This run uses the IHP SG13G2 PDK with a modified .lib file. The gates' delay, capacitance and power values were changed, so the results differ from those of the original IHP SG13G2. The other PDK files (.lef, .gds, wire RC) are unchanged.

--- src/rtl/clk_div_bank.sv ---
// clk_div_bank: N_CH independent clock dividers with shadowed divisor/mode and global sync
module clk_div_bank #(
    parameter int N_CH   = 4,
    parameter int DIV_WD = 16
) (
    input  logic                   clk_i,
    input  logic                   rst_ni,
    input  logic [N_CH-1:0]        en_i,
    input  logic                   sync_i,
    input  logic [N_CH-1:0]        mode_i,
    input  logic [N_CH*DIV_WD-1:0] div_i,
    output logic [N_CH-1:0]        clk_o,
    output logic [N_CH-1:0]        tick_o,
    output logic [N_CH-1:0]        run_o
);
    for (genvar k = 0; k < N_CH; k++) begin : g_ch
        logic [DIV_WD-1:0] cnt, cur_div, div;
        logic              cur_mode, run, clk_q, tick_q;
        assign div = div_i[k*DIV_WD +: DIV_WD];
        // channel state: disable, (re)start or sync, park on zero divisor, count, period event
        always_ff @(posedge clk_i or negedge rst_ni) begin
            if (!rst_ni) begin
                cnt      <= '0;
                cur_div  <= '0;
                cur_mode <= 1'b0;
                run      <= 1'b0;
                clk_q    <= 1'b0;
                tick_q   <= 1'b0;
            end else if (!en_i[k]) begin
                run    <= 1'b0;
                cnt    <= '0;
                clk_q  <= 1'b0;
                tick_q <= 1'b0;
            end else if (!run || sync_i || cur_div == '0) begin
                run      <= 1'b1;
                cnt      <= '0;
                cur_div  <= div;
                cur_mode <= mode_i[k];
                clk_q    <= 1'b0;
                tick_q   <= 1'b0;
            end else if (cnt == cur_div - DIV_WD'(1)) begin
                cnt      <= '0;
                cur_div  <= div;
                cur_mode <= mode_i[k];
                clk_q    <= mode_i[k] | ~clk_q;
                tick_q   <= mode_i[k] | ~clk_q;
            end else begin
                cnt    <= cnt + DIV_WD'(1);
                clk_q  <= clk_q & ~cur_mode;
                tick_q <= 1'b0;
            end
        end
        assign clk_o[k]  = clk_q;
        assign tick_o[k] = tick_q;
        assign run_o[k]  = run;
    end
endmodule

--- config.mk ---
export PLATFORM = ihp-sg13g2
export DESIGN_NAME = clk_div_bank
export DESIGN_NICKNAME = d
export VERILOG_FILES = /design/src/rtl/clk_div_bank.sv
export SDC_FILE = /design/constraint.sdc
export NUM_CORES = 1
export LEC_CHECK = 0
export BUFFER_PORTS_ARGS = -buffer_cell sg13g2_buf_4
export CORE_MARGIN = 20
export CORE_UTILIZATION = 50
export CTS_CLUSTER_SIZE = 4
export DETAILED_ROUTE_END_ITERATION = 12
export LIB_FILES = /design/modified/sg13g2_stdcell_typ_1p20V_25C.lib
export PLACE_DENSITY_LB_ADDON = 0.08
export SLEW_MARGIN = 20
export SYNTH_ARGS = -nofsm -noshare
export SYNTH_HDL_FRONTEND = slang
export SYNTH_SLANG_ARGS = --single-unit
--- constraint.sdc ---
create_clock -name clk_i -period 3.1 [get_ports clk_i]
set_input_delay 0.62 -clock clk_i [delete_from_list [all_inputs] [get_ports clk_i]]
set_output_delay 0.62 -clock clk_i [all_outputs]
set_load 0.03 [all_outputs]
--- ihp-sg13g2_excerpts/config.mk ---
# Some lines of ihp-sg13g2/config.mk
# The design's config.mk overrides what is set with ?=.
export DONT_USE_CELLS += \
sg13g2_lgcp_1 \
sg13g2_sighold \
sg13g2_slgcp_1 \
sg13g2_dfrbp_2
export IO_PLACER_V ?= Metal2
export IO_PLACER_H ?= Metal3
export MIN_ROUTING_LAYER    ?= Metal2
export MAX_ROUTING_LAYER    ?= Metal5
--- ihp-sg13g2_excerpts/tech.lef ---
# Some lines of ihp-sg13g2/lef/sg13g2_tech.lef
LAYER Metal2
  TYPE ROUTING ;
  DIRECTION VERTICAL ;
  PITCH 0.48 ;
  WIDTH 0.20 ;
END Metal2
LAYER Metal3
  TYPE ROUTING ;
  DIRECTION HORIZONTAL ;
  PITCH 0.42 ;
  WIDTH 0.20 ;
END Metal3
LAYER Metal4
  TYPE ROUTING ;
  DIRECTION VERTICAL ;
  PITCH 0.48 ;
  WIDTH 0.20 ;
END Metal4
LAYER Metal5
  TYPE ROUTING ;
  DIRECTION HORIZONTAL ;
  PITCH 0.42 ;
  WIDTH 0.20 ;
END Metal5
# Some lines of ihp-sg13g2/lef/sg13g2_stdcell.lef
SITE CoreSite
  CLASS CORE ;
  SIZE 0.48 BY 3.78 ;
END CoreSite
--- ihp-sg13g2_excerpts/setRC.tcl ---
# Some lines of ihp-sg13g2/setRC.tcl
# kohm/um and pF/um, for estimates until the routed wires are extracted.
set_layer_rc -layer Metal2 -resistance 2.53519E-03 -capacitance 1.69121E-04
set_layer_rc -layer Metal3 -resistance 1.54329E-03 -capacitance 1.82832E-04
set_layer_rc -layer Metal4 -resistance 6.31424E-04 -capacitance 1.66454E-04
set_layer_rc -layer Metal5 -resistance 6.84051E-04 -capacitance 8.57431E-05
set_wire_rc -signal -resistance 2.07259E-03 -capacitance 1.73072E-04
set_wire_rc -clock -resistance 2.48603E-03 -capacitance 1.44812E-04
--- ihp-sg13g2_excerpts/modified/cells.lib ---
/* modified .lib: these are not the original PDK's values */
/* An excerpt, not the whole library; the values are the modified ones that the flow read. It holds,
   for a selection of cell families, the type with the most total area after synthesis (run 1). Some
   cells of the worst setup path after synthesis (run 1) are included. Some of that path's arcs have
   their delay table, with only the index points near the path's slews and loads. Of an arc's
   conditions, only those that set its delay on the path are kept. Further tables are examples, with
   their first few index points only. Other cells, attributes and tables are omitted. */
/* /design/modified/sg13g2_stdcell_typ_1p20V_25C.lib (modified) */
library (sg13g2_stdcell_typ_1p20V_25C) {
  delay_model : table_lookup;
  capacitive_load_unit (1,pf);
  leakage_power_unit : "1pW";
  time_unit : "1ns";
  voltage_unit : "1V";
  input_threshold_pct_fall : 50;
  input_threshold_pct_rise : 50;
  nom_voltage : 1.2;
  output_threshold_pct_fall : 50;
  output_threshold_pct_rise : 50;
  slew_lower_threshold_pct_fall : 20;
  slew_lower_threshold_pct_rise : 20;
  slew_upper_threshold_pct_fall : 80;
  slew_upper_threshold_pct_rise : 80;
  power_lut_template (POWER_7x7ds1) {
    variable_1 : input_transition_time;
    variable_2 : total_output_net_capacitance;
  }
  lu_table_template (TIMING_DELAY_7x7ds1) {
    variable_1 : input_net_transition;
    variable_2 : total_output_net_capacitance;
  }
  power_lut_template (passive_POWER_7x1ds1) {
    variable_1 : input_transition_time;
  }
  cell (sg13g2_a21o_1) {
    area : 12.7008;
    pin (X) {
      direction : "output";
      function : "((A1*A2)+B1)";
      max_capacitance : 0.3;
      timing () {
        related_pin : "A2";
        timing_sense : positive_unate;
        timing_type : combinational;
        when : "!B1";
        cell_fall (TIMING_DELAY_7x7ds1) {
          index_1 ("0.174, 0.3294");
          index_2 ("0.001, 0.0234");
          values ( \
            "0.239543, 0.343305", \
            "0.290176, 0.398689" \
          );
        }
      }
    }
    pin (A1) {
      direction : "input";
      capacitance : 0.00290781;
      rise_capacitance : 0.00289968;
      fall_capacitance : 0.00291595;
    }
    pin (A2) {
      direction : "input";
      capacitance : 0.00300385;
      rise_capacitance : 0.00305099;
      fall_capacitance : 0.00295671;
    }
    pin (B1) {
      direction : "input";
      capacitance : 0.00281584;
      rise_capacitance : 0.00288468;
      fall_capacitance : 0.00274702;
    }
  }
  cell (sg13g2_a22oi_1) {
    area : 10.8486;
    cell_leakage_power : 161.083;
    pin (Y) {
      direction : "output";
      function : "!((A1*A2)+(B1*B2))";
      max_capacitance : 0.3;
    }
    pin (A1) {
      direction : "input";
      capacitance : 0.00332086;
      rise_capacitance : 0.00329621;
      fall_capacitance : 0.00334552;
    }
    pin (A2) {
      direction : "input";
      capacitance : 0.00331239;
      rise_capacitance : 0.00336735;
      fall_capacitance : 0.00325743;
    }
    pin (B1) {
      direction : "input";
      capacitance : 0.00325052;
      rise_capacitance : 0.0033973;
      fall_capacitance : 0.00310375;
    }
    pin (B2) {
      direction : "input";
      capacitance : 0.00322647;
      rise_capacitance : 0.00329431;
      fall_capacitance : 0.00315864;
    }
  }
  cell (sg13g2_and2_1) {
    area : 9.072;
    cell_leakage_power : 176.141;
    pin (X) {
      direction : "output";
      function : "(A*B)";
      max_capacitance : 0.3;
      timing () {
        related_pin : "A";
        timing_sense : positive_unate;
        timing_type : combinational;
        cell_rise (TIMING_DELAY_7x7ds1) {
          index_1 ("0.0186, 0.0966, 0.174");
          index_2 ("0.001, 0.0234, 0.039");
          values ( \
            "0.078231, 0.159397, 0.210966", \
            "0.116215, 0.198529, 0.250009", \
            "0.141141, 0.22443, 0.276177" \
          );
        }
      }
    }
    pin (A) {
      direction : "input";
      capacitance : 0.00251713;
      rise_capacitance : 0.00251893;
      fall_capacitance : 0.00251533;
    }
    pin (B) {
      direction : "input";
      capacitance : 0.00251076;
      rise_capacitance : 0.0025636;
      fall_capacitance : 0.00245791;
    }
  }
  cell (sg13g2_buf_1) {
    area : 7.2576;
    cell_leakage_power : 196.364;
    pin (X) {
      direction : "output";
      function : "A";
      max_capacitance : 0.3;
    }
    pin (A) {
      direction : "input";
      capacitance : 0.00285187;
      rise_capacitance : 0.00288884;
      fall_capacitance : 0.0028149;
    }
  }
  cell (sg13g2_buf_8) {
    area : 23.5872;
    pin (X) {
      direction : "output";
      function : "A";
      max_capacitance : 2.4;
      timing () {
        related_pin : "A";
        timing_sense : positive_unate;
        timing_type : combinational;
        cell_fall (TIMING_DELAY_7x7ds1) {
          index_1 ("0.0186, 0.0966");
          index_2 ("0.001, 0.1872");
          values ( \
            "0.0737577, 0.150443", \
            "0.117232, 0.195333" \
          );
        }
      }
    }
    pin (A) {
      direction : "input";
      capacitance : 0.0107929;
      rise_capacitance : 0.0109732;
      fall_capacitance : 0.0106126;
    }
  }
  cell (sg13g2_dfrbpq_1) {
    area : 48.9888;
    cell_leakage_power : 719.828;
    pin (Q) {
      direction : "output";
      function : "IQ";
      max_capacitance : 0.3;
      timing () {
        related_pin : "CLK";
        timing_sense : non_unate;
        timing_type : rising_edge;
        cell_fall (TIMING_DELAY_7x7ds1) {
          index_1 ("0.0186, 0.0966, 0.174");
          index_2 ("0.001, 0.0234");
          values ( \
            "0.23297, 0.315768", \
            "0.28976, 0.372748", \
            "0.327937, 0.410882" \
          );
        }
      }
    }
    pin (CLK) {
      direction : "input";
      capacitance : 0.00249271;
      rise_capacitance : 0.00267242;
      fall_capacitance : 0.00228306;
      internal_power () {
        rise_power (passive_POWER_7x1ds1) {
          index_1 ("0.0186, 0.0966, 0.174");
          values ( \
            "0.00883744, 0.0085284, 0.00854952" \
          );
        }
      }
    }
    pin (D) {
      direction : "input";
      capacitance : 0.00127766;
      rise_capacitance : 0.00126858;
      fall_capacitance : 0.00128675;
    }
    pin (RESET_B) {
      direction : "input";
      capacitance : 0.00457799;
      rise_capacitance : 0.00458693;
      fall_capacitance : 0.00457054;
    }
    ff (IQ,IQN) {
      clear : "RESET_B'";
      clocked_on : "CLK";
      next_state : "D";
    }
  }
  cell (sg13g2_inv_1) {
    area : 5.4432;
    cell_leakage_power : 76.2339;
    pin (Y) {
      direction : "output";
      function : "!(A)";
      max_capacitance : 0.3;
      timing () {
        related_pin : "A";
        timing_sense : negative_unate;
        timing_type : combinational;
        cell_rise (TIMING_DELAY_7x7ds1) {
          index_1 ("0.0186, 0.0966, 0.174");
          index_2 ("0.001, 0.0234, 0.039");
          values ( \
            "0.038456, 0.158757, 0.239616", \
            "0.0744885, 0.238199, 0.32228", \
            "0.0924889, 0.301126, 0.395013" \
          );
        }
      }
    }
    pin (A) {
      direction : "input";
      capacitance : 0.00329757;
      rise_capacitance : 0.00335708;
      fall_capacitance : 0.00323807;
    }
  }
  cell (sg13g2_mux2_1) {
    area : 18.144;
    cell_leakage_power : 270.973;
    pin (X) {
      direction : "output";
      function : "(!S*A0)+(S*A1)";
      max_capacitance : 0.3;
      timing () {
        related_pin : "S";
        timing_sense : negative_unate;
        timing_type : combinational;
        when : "(A0 * !A1)";
        cell_fall (TIMING_DELAY_7x7ds1) {
          index_1 ("0.174, 0.3294");
          index_2 ("0.001, 0.0234, 0.039");
          values ( \
            "0.351744, 0.471658, 0.537903", \
            "0.407283, 0.527369, 0.593431" \
          );
        }
      }
      internal_power () {
        related_pin : "S";
        rise_power (POWER_7x7ds1) {
          index_1 ("0.0186, 0.0966, 0.174");
          index_2 ("0.001, 0.0234");
          values ( \
            "0.0104383, 0.010876", \
            "0.0103332, 0.0107487", \
            "0.0102974, 0.0106314" \
          );
        }
      }
    }
    pin (A0) {
      direction : "input";
      capacitance : 0.00330885;
      rise_capacitance : 0.00335938;
      fall_capacitance : 0.00325832;
    }
    pin (A1) {
      direction : "input";
      capacitance : 0.00343269;
      rise_capacitance : 0.00348301;
      fall_capacitance : 0.00338236;
    }
    pin (S) {
      direction : "input";
      capacitance : 0.00600987;
      rise_capacitance : 0.00606494;
      fall_capacitance : 0.0059548;
    }
  }
  cell (sg13g2_nand3_1) {
    area : 9.072;
    cell_leakage_power : 164.779;
    pin (Y) {
      direction : "output";
      function : "!(A*B*C)";
      max_capacitance : 0.3;
      internal_power () {
        related_pin : "C";
        rise_power (POWER_7x7ds1) {
          index_1 ("0.0186, 0.0966, 0.174");
          index_2 ("0.001, 0.0234, 0.039");
          values ( \
            "0.00139702, 0.0014041, 0.00138057", \
            "0.00127091, 0.00134072, 0.00133728", \
            "0.00130648, 0.00130722, 0.0013261" \
          );
        }
      }
    }
    pin (A) {
      direction : "input";
      capacitance : 0.00325414;
      rise_capacitance : 0.00329479;
      fall_capacitance : 0.00321349;
    }
    pin (B) {
      direction : "input";
      capacitance : 0.00340072;
      rise_capacitance : 0.00351985;
      fall_capacitance : 0.0032816;
    }
    pin (C) {
      direction : "input";
      capacitance : 0.00336646;
      rise_capacitance : 0.00350328;
      fall_capacitance : 0.00322964;
    }
  }
  cell (sg13g2_nand4_1) {
    area : 10.8864;
    pin (Y) {
      direction : "output";
      function : "!(A*B*C*D)";
      max_capacitance : 0.3;
      timing () {
        related_pin : "D";
        timing_sense : negative_unate;
        timing_type : combinational;
        cell_fall (TIMING_DELAY_7x7ds1) {
          index_1 ("0.174, 0.3294, 0.6408");
          index_2 ("0.001, 0.0234");
          values ( \
            "0.135355, 0.335377", \
            "0.163164, 0.378796", \
            "0.200768, 0.451943" \
          );
        }
      }
    }
    pin (A) {
      direction : "input";
      capacitance : 0.00324426;
      rise_capacitance : 0.00327979;
      fall_capacitance : 0.00320873;
    }
    pin (B) {
      direction : "input";
      capacitance : 0.00340168;
      rise_capacitance : 0.00351089;
      fall_capacitance : 0.00329247;
    }
    pin (C) {
      direction : "input";
      capacitance : 0.00342285;
      rise_capacitance : 0.00354641;
      fall_capacitance : 0.00329928;
    }
    pin (D) {
      direction : "input";
      capacitance : 0.00338925;
      rise_capacitance : 0.00352704;
      fall_capacitance : 0.00325148;
    }
  }
  cell (sg13g2_nor2_1) {
    area : 7.2576;
    cell_leakage_power : 123.556;
    pin (Y) {
      direction : "output";
      function : "!(A+B)";
      max_capacitance : 0.3;
    }
    pin (A) {
      direction : "input";
      capacitance : 0.00319271;
      rise_capacitance : 0.00316279;
      fall_capacitance : 0.00322264;
    }
    pin (B) {
      direction : "input";
      capacitance : 0.00306501;
      rise_capacitance : 0.00314241;
      fall_capacitance : 0.00298761;
    }
  }
  cell (sg13g2_nor4_1) {
    area : 10.8864;
    pin (Y) {
      direction : "output";
      function : "!(A+B+C+D)";
      max_capacitance : 0.3;
      timing () {
        related_pin : "A";
        timing_sense : negative_unate;
        timing_type : combinational;
        cell_rise (TIMING_DELAY_7x7ds1) {
          index_1 ("0.0186, 0.0966, 0.174");
          index_2 ("0.001, 0.0234, 0.039");
          values ( \
            "0.143679, 0.474426, 0.701803", \
            "0.17504, 0.506755, 0.734706", \
            "0.195935, 0.530698, 0.759101" \
          );
        }
      }
    }
    pin (A) {
      direction : "input";
      capacitance : 0.00313609;
      rise_capacitance : 0.00310002;
      fall_capacitance : 0.00317214;
    }
    pin (B) {
      direction : "input";
      capacitance : 0.00315315;
      rise_capacitance : 0.00314356;
      fall_capacitance : 0.00316273;
    }
    pin (C) {
      direction : "input";
      capacitance : 0.00312095;
      rise_capacitance : 0.00313548;
      fall_capacitance : 0.0031064;
    }
    pin (D) {
      direction : "input";
      capacitance : 0.00297422;
      rise_capacitance : 0.00307068;
      fall_capacitance : 0.00287777;
    }
  }
  cell (sg13g2_o21ai_1) {
    area : 9.072;
    cell_leakage_power : 254.546;
    pin (Y) {
      direction : "output";
      function : "!((A1+A2)*B1)";
      max_capacitance : 0.3;
      timing () {
        related_pin : "A1";
        timing_sense : negative_unate;
        timing_type : combinational;
        cell_rise (TIMING_DELAY_7x7ds1) {
          index_1 ("0.0186, 0.0966, 0.174");
          index_2 ("0.001, 0.0234, 0.039");
          values ( \
            "0.0748625, 0.250462, 0.370702", \
            "0.10679, 0.286756, 0.407313", \
            "0.12755, 0.317817, 0.438815" \
          );
        }
      }
    }
    pin (A1) {
      direction : "input";
      capacitance : 0.00333783;
      rise_capacitance : 0.00342954;
      fall_capacitance : 0.00324613;
    }
    pin (A2) {
      direction : "input";
      capacitance : 0.00330719;
      rise_capacitance : 0.00349226;
      fall_capacitance : 0.00312212;
    }
    pin (B1) {
      direction : "input";
      capacitance : 0.00317753;
      rise_capacitance : 0.00326662;
      fall_capacitance : 0.00308844;
    }
  }
  cell (sg13g2_or3_1) {
    area : 12.7008;
    pin (X) {
      direction : "output";
      function : "(A+B+C)";
      max_capacitance : 0.3;
      timing () {
        related_pin : "B";
        timing_sense : positive_unate;
        timing_type : combinational;
        cell_fall (TIMING_DELAY_7x7ds1) {
          index_1 ("0.0186, 0.0966, 0.174");
          index_2 ("0.001, 0.0234");
          values ( \
            "0.161415, 0.255898", \
            "0.196903, 0.291724", \
            "0.223233, 0.320048" \
          );
        }
      }
    }
    pin (A) {
      direction : "input";
      capacitance : 0.00225698;
      rise_capacitance : 0.00226618;
      fall_capacitance : 0.00224778;
    }
    pin (B) {
      direction : "input";
      capacitance : 0.00219904;
      rise_capacitance : 0.00223101;
      fall_capacitance : 0.00216707;
    }
    pin (C) {
      direction : "input";
      capacitance : 0.00209068;
      rise_capacitance : 0.00217447;
      fall_capacitance : 0.0020069;
    }
  }
  cell (sg13g2_or4_1) {
    area : 14.5152;
    cell_leakage_power : 150.172;
    pin (X) {
      direction : "output";
      function : "(A+B+C+D)";
      max_capacitance : 0.3;
    }
    pin (A) {
      direction : "input";
      capacitance : 0.00225143;
      rise_capacitance : 0.00226289;
      fall_capacitance : 0.00223997;
    }
    pin (B) {
      direction : "input";
      capacitance : 0.00217252;
      rise_capacitance : 0.00220306;
      fall_capacitance : 0.00214199;
    }
    pin (C) {
      direction : "input";
      capacitance : 0.00214402;
      rise_capacitance : 0.00218837;
      fall_capacitance : 0.00209968;
    }
    pin (D) {
      direction : "input";
      capacitance : 0.00207259;
      rise_capacitance : 0.00216332;
      fall_capacitance : 0.00198187;
    }
  }
  cell (sg13g2_xnor2_1) {
    area : 14.5152;
    cell_leakage_power : 296.046;
    pin (Y) {
      direction : "output";
      function : "!(A^B)";
      max_capacitance : 0.3;
      timing () {
        related_pin : "A";
        timing_sense : non_unate;
        timing_type : combinational;
        cell_rise (TIMING_DELAY_7x7ds1) {
          index_1 ("0.0186, 0.0966");
          index_2 ("0.001, 0.0234, 0.039");
          values ( \
            "0.0821381, 0.281487, 0.417284", \
            "0.123726, 0.33006, 0.466407" \
          );
        }
      }
    }
    pin (A) {
      direction : "input";
      capacitance : 0.00556557;
      rise_capacitance : 0.00559843;
      fall_capacitance : 0.00553271;
    }
    pin (B) {
      direction : "input";
      capacitance : 0.00503743;
      rise_capacitance : 0.00505851;
      fall_capacitance : 0.00501634;
    }
  }
}
The following results are with the modified .lib, not the original.
Word level (Yosys, flattened, before mapping)
Cells that the tools add are included.
- bits in registers: 144
- logic and storage cells: 140
- output and inout bits: 12
- input port bits: 75
- add/subtract/negate cells: 8
- mux-type cells: 60
- reduce and logical (&&, ||, !) cells: 24
- bitwise gates (word level): 16
- equality and inequality tests: 8
- operator list (kind ; number):
    2-to-1 mux 16 bit ; 20
    adder 16 x 1 -> 16 bit (second input constant) ; 4
    == test 16 bit ; 4
    logical NOT 16 bit ; 4
    subtractor 16 x 1 -> 16 bit (second input constant) ; 4
    2-to-1 mux 1 bit ; 40
    logical OR 1 bit ; 8
    != test 2 x 1 -> 1 bit (second input constant) ; 4
    NOT 1 bit ; 8
    AND reduction 2 bit ; 4
    nonzero test 2 bit ; 4
    AND 1 bit ; 4
    logical NOT 1 bit ; 4
    OR 1 bit ; 4

Longest topological paths before layout
Gate-level depths: netlist (run 1).
- word-level depth: 5
- mapped depth: 11
- depth with buffers taken out: 7

Worst setup path after synthesis (run 1)
No wires, ideal clock.
- kind: reg-to-reg
- from: register g_ch[0].cur_div[0]
- to: register g_ch[0].cur_div[12]
- period minus slack after synthesis: 2.834 ns
- data arrival time: 2.641 ns
- path buffers: 4
- cell stages (with the launch flop): 12
- required time: 2.907 ns
- setup slack: 0.266 ns
- library setup time: 0.193 ns
- cell sequence: dfrbpq_1 -> buf_4 -> or3_1 -> buf_1 -> nor4_1 -> mux2_1 -> a221oi_1 -> nand4_1 -> a21o_1 -> buf_4 -> buf_8 -> mux2_1
- cells in the longest elaborated chain, start to end: 4
- elaborated cells on any way between the ends: 7
- classes of those cells: 1 x add/sub; 1 x eq/ne; 1 x mux; 4 x reduce/logical
- ends and longest elaborated chain (element ; RTL line ; source):
    from (decl) ; 17 ; logic [DIV_WD-1:0] cnt, cur_div, div;
    from (signal assigned) ; 37 ; cur_div <= div;
    from (signal assigned) ; 43 ; cur_div <= div;
    subtractor 16 x 1 -> 16 bit / logical NOT 16 bit (equally long branches) ; 41, 34 ;
    == test 16 bit / logical OR 1 bit (equally long branches) ; 41, 34 ;
    nonzero test 2 bit (no line) ; n/a ;
    AND reduction 2 bit (no line) ; n/a ;
Several ways; a longest one is shown, not always the timed one.
A chain may end at the register's enable or synchronous reset.

Worst setup path in the final report (run 1)
- from: register g_ch[0].cur_div[11]
- to: register g_ch[0].cur_div[0]
Same word-level chain as after synthesis.

The excerpt's cells in the synthesized netlist (run 1)
- instances and area (library cell ; number ; area of all instances (sq um)):
    dfrbpq_1 ; 144 ; 7054.4
    mux2_1 ; 67 ; 1215.6
    nand3_1 ; 134 ; 1215.6
    xnor2_1 ; 54 ; 783.8
    nor2_1 ; 98 ; 711.2
    nand4_1 ; 58 ; 631.4
    buf_1 ; 76 ; 551.6
    nor4_1 ; 30 ; 326.6
    and2_1 ; 31 ; 281.2
    a22oi_1 ; 20 ; 217.0
    inv_1 ; 36 ; 196.0
    a21o_1 ; 11 ; 139.7
    o21ai_1 ; 13 ; 117.9
    or4_1 ; 8 ; 116.1
    or3_1 ; 9 ; 114.3
    buf_8 ; 1 ; 23.6
    other types (15) ; 288 ; 3057.3
    total ; 1078 ; 16753.4

Worst setup path after synthesis (run 1), arc by arc
No wires, ideal clock.
- kind: reg-to-reg
- clock arrival at the launching flip-flop: 0.0000 ns
- arcs (library cell ; arc ; edge in and out ; input transition (ns) ; output load (pF) ; cell delay (ns)):
    dfrbpq_1 ; CLK->Q ; rise->fall ; 0.0000 ; 0.0045 ; 0.2322
    buf_4 ; A->X ; fall->fall ; 0.0369 ; 0.0237 ; 0.1018
    or3_1 ; B->X ; fall->fall ; 0.0392 ; 0.0028 ; 0.1784
    buf_1 ; A->X ; fall->fall ; 0.0431 ; 0.0209 ; 0.1316
    nor4_1 ; A->Y ; fall->rise ; 0.0852 ; 0.0121 ; 0.3352
    mux2_1 ; S->X ; rise->fall ; 0.3266 ; 0.0032 ; 0.4179
    a221oi_1 ; A2->Y ; fall->rise ; 0.0671 ; 0.0035 ; 0.2497
    nand4_1 ; D->Y ; rise->fall ; 0.1820 ; 0.0127 ; 0.2414
    a21o_1 ; A2->X ; fall->fall ; 0.1944 ; 0.0045 ; 0.2624
    buf_4 ; A->X ; fall->fall ; 0.0536 ; 0.0523 ; 0.1346
    buf_8 ; A->X ; fall->fall ; 0.0636 ; 0.0596 ; 0.1232
    mux2_1 ; S->X ; fall->rise ; 0.0454 ; 0.0013 ; 0.2327
- data arrival time: 2.6411 ns
- required time: 2.9075 ns
- setup slack: 0.2664 ns

The following results are with the modified .lib, not the original.
==> metrics.txt, run 1 <==
Tcrit/Tclk final 95.1%; worst vdd ir ~3.7 mV; Slew HR 80.9%; max-fanout violation count 1; YS warnings 1; Yosys reg bits 144; TritonCTS Buffers 49; CP cell instances or4_1 -> nor4_2 -> mux2_1 -> a221oi_1 -> nand4_1 -> a21o_1 -> buf_1 -> mux2_1; register area share after synthesis between 40% and 50%; DIE HEIGHT 223 um; # DRC 0; Mapped Cells 1078; Post-Syn Nets approximately 1200; highest net fanout along the worst path 8; worst-margin pin slew about 480 ps; dpl ws 77.1 ps; Metal4 WL around 550 um; Mapped Avg Cell Area 15.5 sq um; number of fill cells ~1700; DP Area around 18000 sq um; initial antenna violation count 0; CP max stage delay 400 ps; Ports just under 90; leading area contributor after synthesis dfrbpq_1; dpl cells around 1200; H-tree level count 5; Worst-Skew Late Latency ~490 ps; final total power 4.56 mW; die area around 50000 sq um; simple logic cell fraction of the synthesized area 30.9%; post-route insts no fill approximately 1200; Via density 6.35; WL Metal2 15700 um; DR vias 7823; root buf cell buf_8; status complete, but fails checks; multiplexer share of the synthesized area about 7.3%; leakage power 1350 nW; Synth area leaders dfrbpq_1 (42%), mux2_1 (7.3%), nand3_1 (7.3%); routed length per placed instance roughly 24 um; Final WS setup 151 ps; DR WL Metal3 13900 um; r2r setup slk 150 ps; Worst Setup End Kind register; first-pass GRT wire length between 40000 and 50000 um; Area Overhead vs Synth 16.8%; total gr overflow 0; aggregate global-route resource usage approximately 8.3%; Cell Area, Synth roughly 17000 sq um; hold_buf cts 0; crit start category register; hpwl dp about 23000 um; failing checks fanout limit; Max Cap Viol 0; Min Hold Slack roughly 260 ps; largest net degree at the start of global routing 17; GP Congestion around 0.5; final instance area 19600 sq um; slowest cell on the critical path mux2_1; Buffers on Ports 86; Initial Utilization between 50% and 60%; register area 7050 sq um; Setup Viol. Count Final 0; clk sinks between 100 and 150; Final Routed Wirelength approximately 30000 um; nets@finish around 1300; ANT cells 0; Antenna Nets Post-Route 0; CTS tree built; layout cell share with drive strength beyond 1 a little under an eighth; Final Max Slew Viols 0; Max Clock Freq about 340 MHz; Setup Skew 7.03 ps; Synth top area share between 40% and 50%; Power Density 233 nW/um^2; Tmin final between 2000 and 3000 ps; Hold Path Class primary input to register; # rows 47; clock tree buffer depth 3; drt first pass iters 4; drt first-iter violations ~340; Multi-input gate area 8710 sq um; Setup CP Type register to register; Distinct cells, synth 31; tap cells 0; combinational family with the most area after synthesis simple AND/OR/NAND/NOR gates; most used cell, CP mux2_1; Compound-Gate Fraction of Synth Area under 10%; highest routed layer Metal4; WP data required approximately 3400 ps; final hold viol count 0; xor/xnor cell area share of the yosys netlist under 10%; vias in the first global route between 8000 and 9000; clock-pin transition on the worst setup and hold timing paths around 30 ps; Die W 223 um; critical path data arrival time 3240 ps; placeable core area about 32000 sq um
-- report_power, final --
part	total [mW]	internal [mW]	switching, mW
clock network	1.76	1.04	0.722
logic	0.534	0.233	0.300
registers	2.26	2.13	0.130
-- flip-flops by register name, summed over array words and instances, names as in the netlist --
signal / flops
g_ch.clk_q: 4
g_ch.cnt: 64
g_ch.cur_div: 64
g_ch.cur_mode: 4
g_ch.run: 4
g_ch.tick_q: 4
-- cells in the mapped netlist --
master      n
buf_2      17
nand3_1   134
buf_8       1
nand3b_1   18
and3_1      5
nand2b_1   47
or4_1       8
a22oi_1    20
nor4_1     30
xnor2_1    54
inv_1      36
o21ai_1    13
and4_1      5
buf_4       5
dfrbpq_1  144
and2_1     31
nand4_1    58
nand2_1    48
nor3_2      1
nor2b_1    20
a21o_1     11
a221oi_1   14
nor3_1     33
nor2_1     98
buf_1      76
or3_1       9
nor4_2      3
or2_1       9
mux2_1     67
xor2_1     50
a21oi_1    13
-- cell usage in the layout, fill, tap and decap left out, drive strengths merged, types with 9 or more instances in the layout --
| master | n |
|---|---|
| or3 | 9 |
| nor4 | 33 |
| dfrbpq | 144 |
| a221oi | 14 |
| xor2 | 50 |
| nand2b | 47 |
| buf | 252 |
| nor3 | 34 |
| mux2 | 67 |
| or2 | 9 |
| nor2 | 98 |
| nand2 | 48 |
| and2 | 31 |
| a21o | 11 |
| a21oi | 13 |
| o21ai | 13 |
| nand4 | 58 |
| nand3 | 134 |
| a22oi | 20 |
| nor2b | 20 |
| inv | 36 |
| nand3b | 18 |
| xnor2 | 54 |
-- path summary, 6_finish.rpt --
check	from	cells after the start	to
worst min register to register	g_ch[1].clk_q	2	g_ch[1].clk_q
worst max register to register	g_ch[0].cur_div[11]	8	g_ch[0].cur_div[0]
worst max-delay path	g_ch[0].cur_div[11]	8	g_ch[0].cur_div[0]
worst min-delay path	en_i[1]	1	g_ch[1].run
min in group asynchronous	rst_ni	2	g_ch[2].cnt[13]
max in group asynchronous	rst_ni	4	g_ch[2].cur_div[0]
-- per-layer routing --
layer,vias to the layer above,global-route usage [%]
Metal5,-,0
Metal1,4166,-
Metal3,103,13.8
Metal2,3554,20.0
Metal4,0,0.0534
-- what timing repair did --
action | CTS | global route
gates resized for setup | 0 | 2
setup endpoints to repair | 0 | 19
setup buffers | 0 | 1
hold endpoints to repair | 0 | 0
-- cells by family after synthesis --
group	after synthesis
flops	144
simple gates	557
compound gates	71
buf+inv	135
mux	67
xor+xnor	104
-- critical path, delay by kind of cell (launching register included) --
kind	cells	cell delay, ps
flip-flops	1	330
AO/OA/AOI/OAI	2	560
multiplexers	2	740
buffers and inverters	1	260
AND/OR/NAND/NOR	3	860
-- through the flow --
stage                     utilization [%]  setup TNS [ps]
after global routing                 60.3           -6.64
after global placement               55.2               0
after detailed placement             55.2               0
after floorplan                         -               0
after CTS                            60.2               0
final                                60.3               0
-- cell type report --
class | instances | share of cell area, %
Timing Repair Buffer | 187 | 10.2
Inverter | 36 | 1.00
Multi-Input combinational cell | 799 | 44.5
Clock buffer | 65 | 8.28
Sequential cell | 144 | 36.0
No activity file was read; power rests on OpenSTA's default activity.
==> run 2: changes to the inputs <==
REMOVE_ABC_BUFFERS = 1   (was not set)
The following results are with the modified .lib, not the original.
==> metrics.txt, run 2 (synthesis gave the netlist of run 1 again) <==
status complete, but fails checks; failing checks fanout limit; most frequent cells in the layout dfrbpq_1 (144), nand3_1 (134), buf_1 (111); RSZ-0062 raised after global routing false; CTS tree built; routed length per placed instance 25.1 um; tap cells 0; Final Max Slew Viols 0; hpwl dp about 23000 um; dpl cells 1166; clock tree buffer depth 3; initial antenna violation count 0; Final Routed Wirelength ~31000 um; worst-margin pin slew between 500 and 600 ps; WP data required approximately 3400 ps; Tmin final 2880 ps; placeable core area ~32000 sq um; clock-pin transition on the worst setup and hold timing paths around 30 ps; hold_buf cts 0; commonest non-fill, non-tap cell in the layout dfrbpq_1; aggregate global-route resource usage about 8.3%; number of fill cells between 1500 and 2000; leakage power around 1400 nW; Die W 223 um; WL Metal2 approximately 16000 um; R2R depth 8; Max Cap Viol 0; TritonCTS Buffers 49; Regs by FF count g_ch.cnt x64, g_ch.cur_div x64; crit start category register; GP Congestion 0.490; max-fanout violation count 1; Worst Setup End Kind register; Tcrit/Tclk final 93.1%; DIE HEIGHT 223 um; Initial Utilization roughly half; ANT cells 0; Final TNS setup 0 ps; Hold Path Class primary input to register; # rows 47; drt first pass iters 5; largest net degree at the start of global routing 17; Metal4 WL about 630 um; total gr overflow 0; die area around 50000 sq um; DR WL Metal3 roughly 14000 um; critical path data arrival time 3180 ps; Ports 87; Setup Viol. Count Final 0; clk sinks ~140; Setup CP Type register to register; root buf cell buf_8; final instance area just under 20000 sq um; DR vias 7838; Area Overhead vs Synth 17.0%; nets@finish 1294; Via density between 6 and 7; Hold Path Depth 1; Slew HR approximately 80%; Power Density approximately 230 nW/um^2; Worst-Skew Late Latency 490 ps; r2r setup slk about 220 ps; final hold viol count 0; DP Area around 18000 sq um; Antenna Nets Post-Route 0; layout cell share with drive strength beyond 1 12.0%; H-tree level count 5; post-route insts no fill about 1200; Buffers on Ports 86; first-pass GRT wire length between 40000 and 50000 um; drt first-iter violations roughly 350; Max Clock Freq between 300 and 400 MHz; vias in the first global route about 8000; highest net fanout along the worst path 6; Setup Skew roughly 18 ps; worst vdd ir 3.87 mV; # DRC 0
-- run 2: report_power, final --
group | internal (mW) | total [mW] | switching [mW]
clock | 1.04 | 1.78 | 0.740
combinational | 0.236 | 0.553 | 0.317
sequential | 2.13 | 2.26 | 0.124
-- run 2: final timing paths --
kind                                startpoint                 end
max                        g_ch[0].cur_div[11]  g_ch[0].cur_div[5]
min                                    en_i[0]         g_ch[0].run
max reg2reg                g_ch[0].cur_div[11]  g_ch[0].cur_div[5]
min reg2reg                      g_ch[1].clk_q       g_ch[1].clk_q
max in group asynchronous               rst_ni  g_ch[2].cur_div[9]
min in group asynchronous               rst_ni      g_ch[3].tick_q
-- run 2: final cells by class --
type	instances	area (sq um)	share of cell area (%)
multi-input combinational	799	8710	44.4
timing repair buffer	189	2020	10.3
sequential	144	7050	36.0
clock buffer	65	1620	8.26
inverter	36	196	1.00
-- run 2: what timing repair did --
item / CTS / global route
hold endpoints to repair: 0 / 0
setup endpoints to repair: 0 / 29
setup buffers: 0 / 2
gates resized for setup: 0 / 1
-- run 2: metrics by stage --
step | total power, mW | utilization (%) | worst slack (ps) | hold WS (ps)
6_report | 4.59 | 60.3 | 215 | 256
5_1_grt | 4.78 | 60.3 | 14.5 | 201
4_1_cts | 4.61 | 60.3 | 81.0 | 212
3_5_place_dp | 2.82 | 55.3 | 109 | 447
3_3_place_gp | 2.81 | 55.3 | 210 | 449
2_1_floorplan | 2.60 | - | -669 | 435
-- run 2: worst max-delay path, cell delays in order, from the launching register on --
cell,delay (ps)
dfrbpq_1,330
or4_1,350
nor4_2,260
mux2_1,390
a221oi_1,280
nand4_1,200
a21o_1,320
buf_1,240
mux2_1,330
-- run 2: layer usage --
metal / track usage [%] / vias up / share of wire (%)
Metal5: 0 / - / 0.16
Metal4: 0.00890 / 2 / 2.0
Metal3: 13.8 / 131 / 45
Metal2: 20.1 / 3535 / 53
Metal1: - / 4170 / -
==> run 3: changes to the inputs <==
CTS_BUF_LIST = sg13g2_buf_4   (was not set)
The following results are with the modified .lib, not the original.
==> metrics.txt, run 3 (synthesis gave the netlist of run 1 again) <==
nets@finish about 1300; failing checks fanout limit; worst-margin pin slew 504 ps; largest net degree at the start of global routing 17; Comb pwr share 14.9%; Internal Power roughly 2.7 mW; critical path data arrival time 3190 ps; initial antenna violation count 0; root buf cell buf_4; tap cells 0; reg-to-reg endpoint g_ch[0].cur_div[14]; r2r setup slk approximately 210 ps; max-fanout violation count 1; total gr overflow 0; final total power 3.71 mW; status complete, but fails checks; Worst-Skew Late Latency about 500 ps; number of fill cells 1790; ANT cells 0; launch point of the worst path g_ch[0].cur_div[0]; # DRC 0; Tcrit/Tclk final between 90% and 100%; Initial Utilization 51.6%; Regs by FF count g_ch.cnt x64, g_ch.cur_div x64; aggregate global-route resource usage a little over 8%; TritonCTS Buffers 49; Final Routed Wirelength approximately 31000 um; CP endpoint g_ch[0].cur_div[14]; vias in the first global route 8028; die area roughly 50000 sq um; GP Congestion roughly 0.5; Area Overhead vs Synth 12.1%; Setup Skew roughly 16 ps; commonest non-fill, non-tap cell in the layout dfrbpq_1; most frequent cells in the layout dfrbpq_1 (144), buf_4 (137), nand3_1 (134); drt first pass iters 4; DP Area ~18000 sq um; switching pwr ~0.96 mW; Multi-input gate area about 8700 sq um; Tmin final 2890 ps; leakage power ~1400 nW; Die W 223 um; DIE HEIGHT approximately 220 um; final instance area 18800 sq um; Max Cap Viol 0; Antenna Nets Post-Route 0; routed length per placed instance between 20 and 25 um; clock-pin transition on the worst setup and hold timing paths approximately 50 ps; final hold viol count 0; part of the power in the clock network 24.5%; layout cell share with drive strength beyond 1 about an eighth; R2R depth 9; Setup Viol. Count Final 0; clock tree buffer depth 3; Setup CP Type register to register; drt first-iter violations about 370; Finished Core Util ~58%; Power Density 197 nW/um^2; placeable core area roughly 32000 sq um; CTS tree built; dpl cells between 1000 and 1500; crit start category register; WP data required ~3400 ps; Seq pwr share about 60%; Ports 87; # rows 47; highest net fanout along the worst path 7; Hold Path Class primary input to register; Slew HR ~80%; hold_buf cts 0; Buffers on Ports 86; RR Startpoint g_ch[0].cur_div[0]; Max Clock Freq about 350 MHz; DR vias between 7000 and 8000; Net Sw Frac 25.8%; Hold Path Depth 1; RSZ-0062 raised after global routing false; register area around 7100 sq um; Via density between 6 and 7; hpwl dp between 20000 and 25000 um; Worst Setup End Kind register; Min Hold Slack around 250 ps; worst vdd ir about 4.6 mV; clk sinks about 140; Final Max Slew Viols 0; post-route insts no fill approximately 1200; H-tree level count 5; first-pass GRT wire length 49400 um
run 3: critical path, cell delays in order (launching register included):
cell,delay (ps)
dfrbpq_1,290
buf_1,160
or4_1,340
nor4_2,390
nand3_1,150
a221oi_1,290
nand4_1,200
a21o_1,320
buf_1,230
mux2_1,310
run 3: area by class of cell:
type	count	share of cell area, %
Timing Repair Buffer	189	10.8
Inverter	36	1.04
Sequential cell	144	37.6
Multi-Input combinational cell	799	46.4
Clock buffer	49	3.79
Clock inverter	16	0.464
run 3: worst min-delay path by stage:
| stage | start | end | slack (ps) |
|---|---|---|---|
| 3_5_place_dp | g_ch[1].clk_q | g_ch[1].clk_q | 450 |
| 2_1_floorplan | g_ch[1].cur_mode | g_ch[1].clk_q | 430 |
| 4_1_cts | en_i[1] | g_ch[1].run | 220 |
| 6_report | en_i[1] | g_ch[1].run | 250 |
| 5_1_grt | en_i[1] | g_ch[1].run | 180 |
| 3_3_place_gp | g_ch[1].clk_q | g_ch[1].clk_q | 450 |
run 3: through the flow:
step | setup TNS [ps] | setup WS [ps]
CTS | 0 | 89.3
detailed placement | 0 | 109
floorplan | -11540 | -669
finish | 0 | 214
global route | 0 | 22.9
global placement | 0 | 210
run 3: power by group through the flow:
stage          Clock, mW  Combinational, mW  Sequential (mW)
5_1_grt             1.02              0.613             2.27
4_1_cts            0.928              0.549             2.25
3_5_place_dp           0              0.546             2.27
6_report           0.906              0.551             2.25
3_3_place_gp           0              0.539             2.27
2_1_floorplan          0              0.340             2.26
run 3: layer usage:
metal   vias up  global-route usage [%]  wire length, um
Metal1     4162                       -                -
Metal2     3500                    19.8            16200
Metal3      136                    13.8            13900
Metal4        0                  0.0445              664
Metal5        -                       0                0
run 3: repair_timing:
| action | 4_1_cts | 5_1_grt |
|---|---|---|
| setup endpoints to repair | 0 | 31 |
| resized for setup | 0 | 1 |
| setup buffers | 0 | 2 |
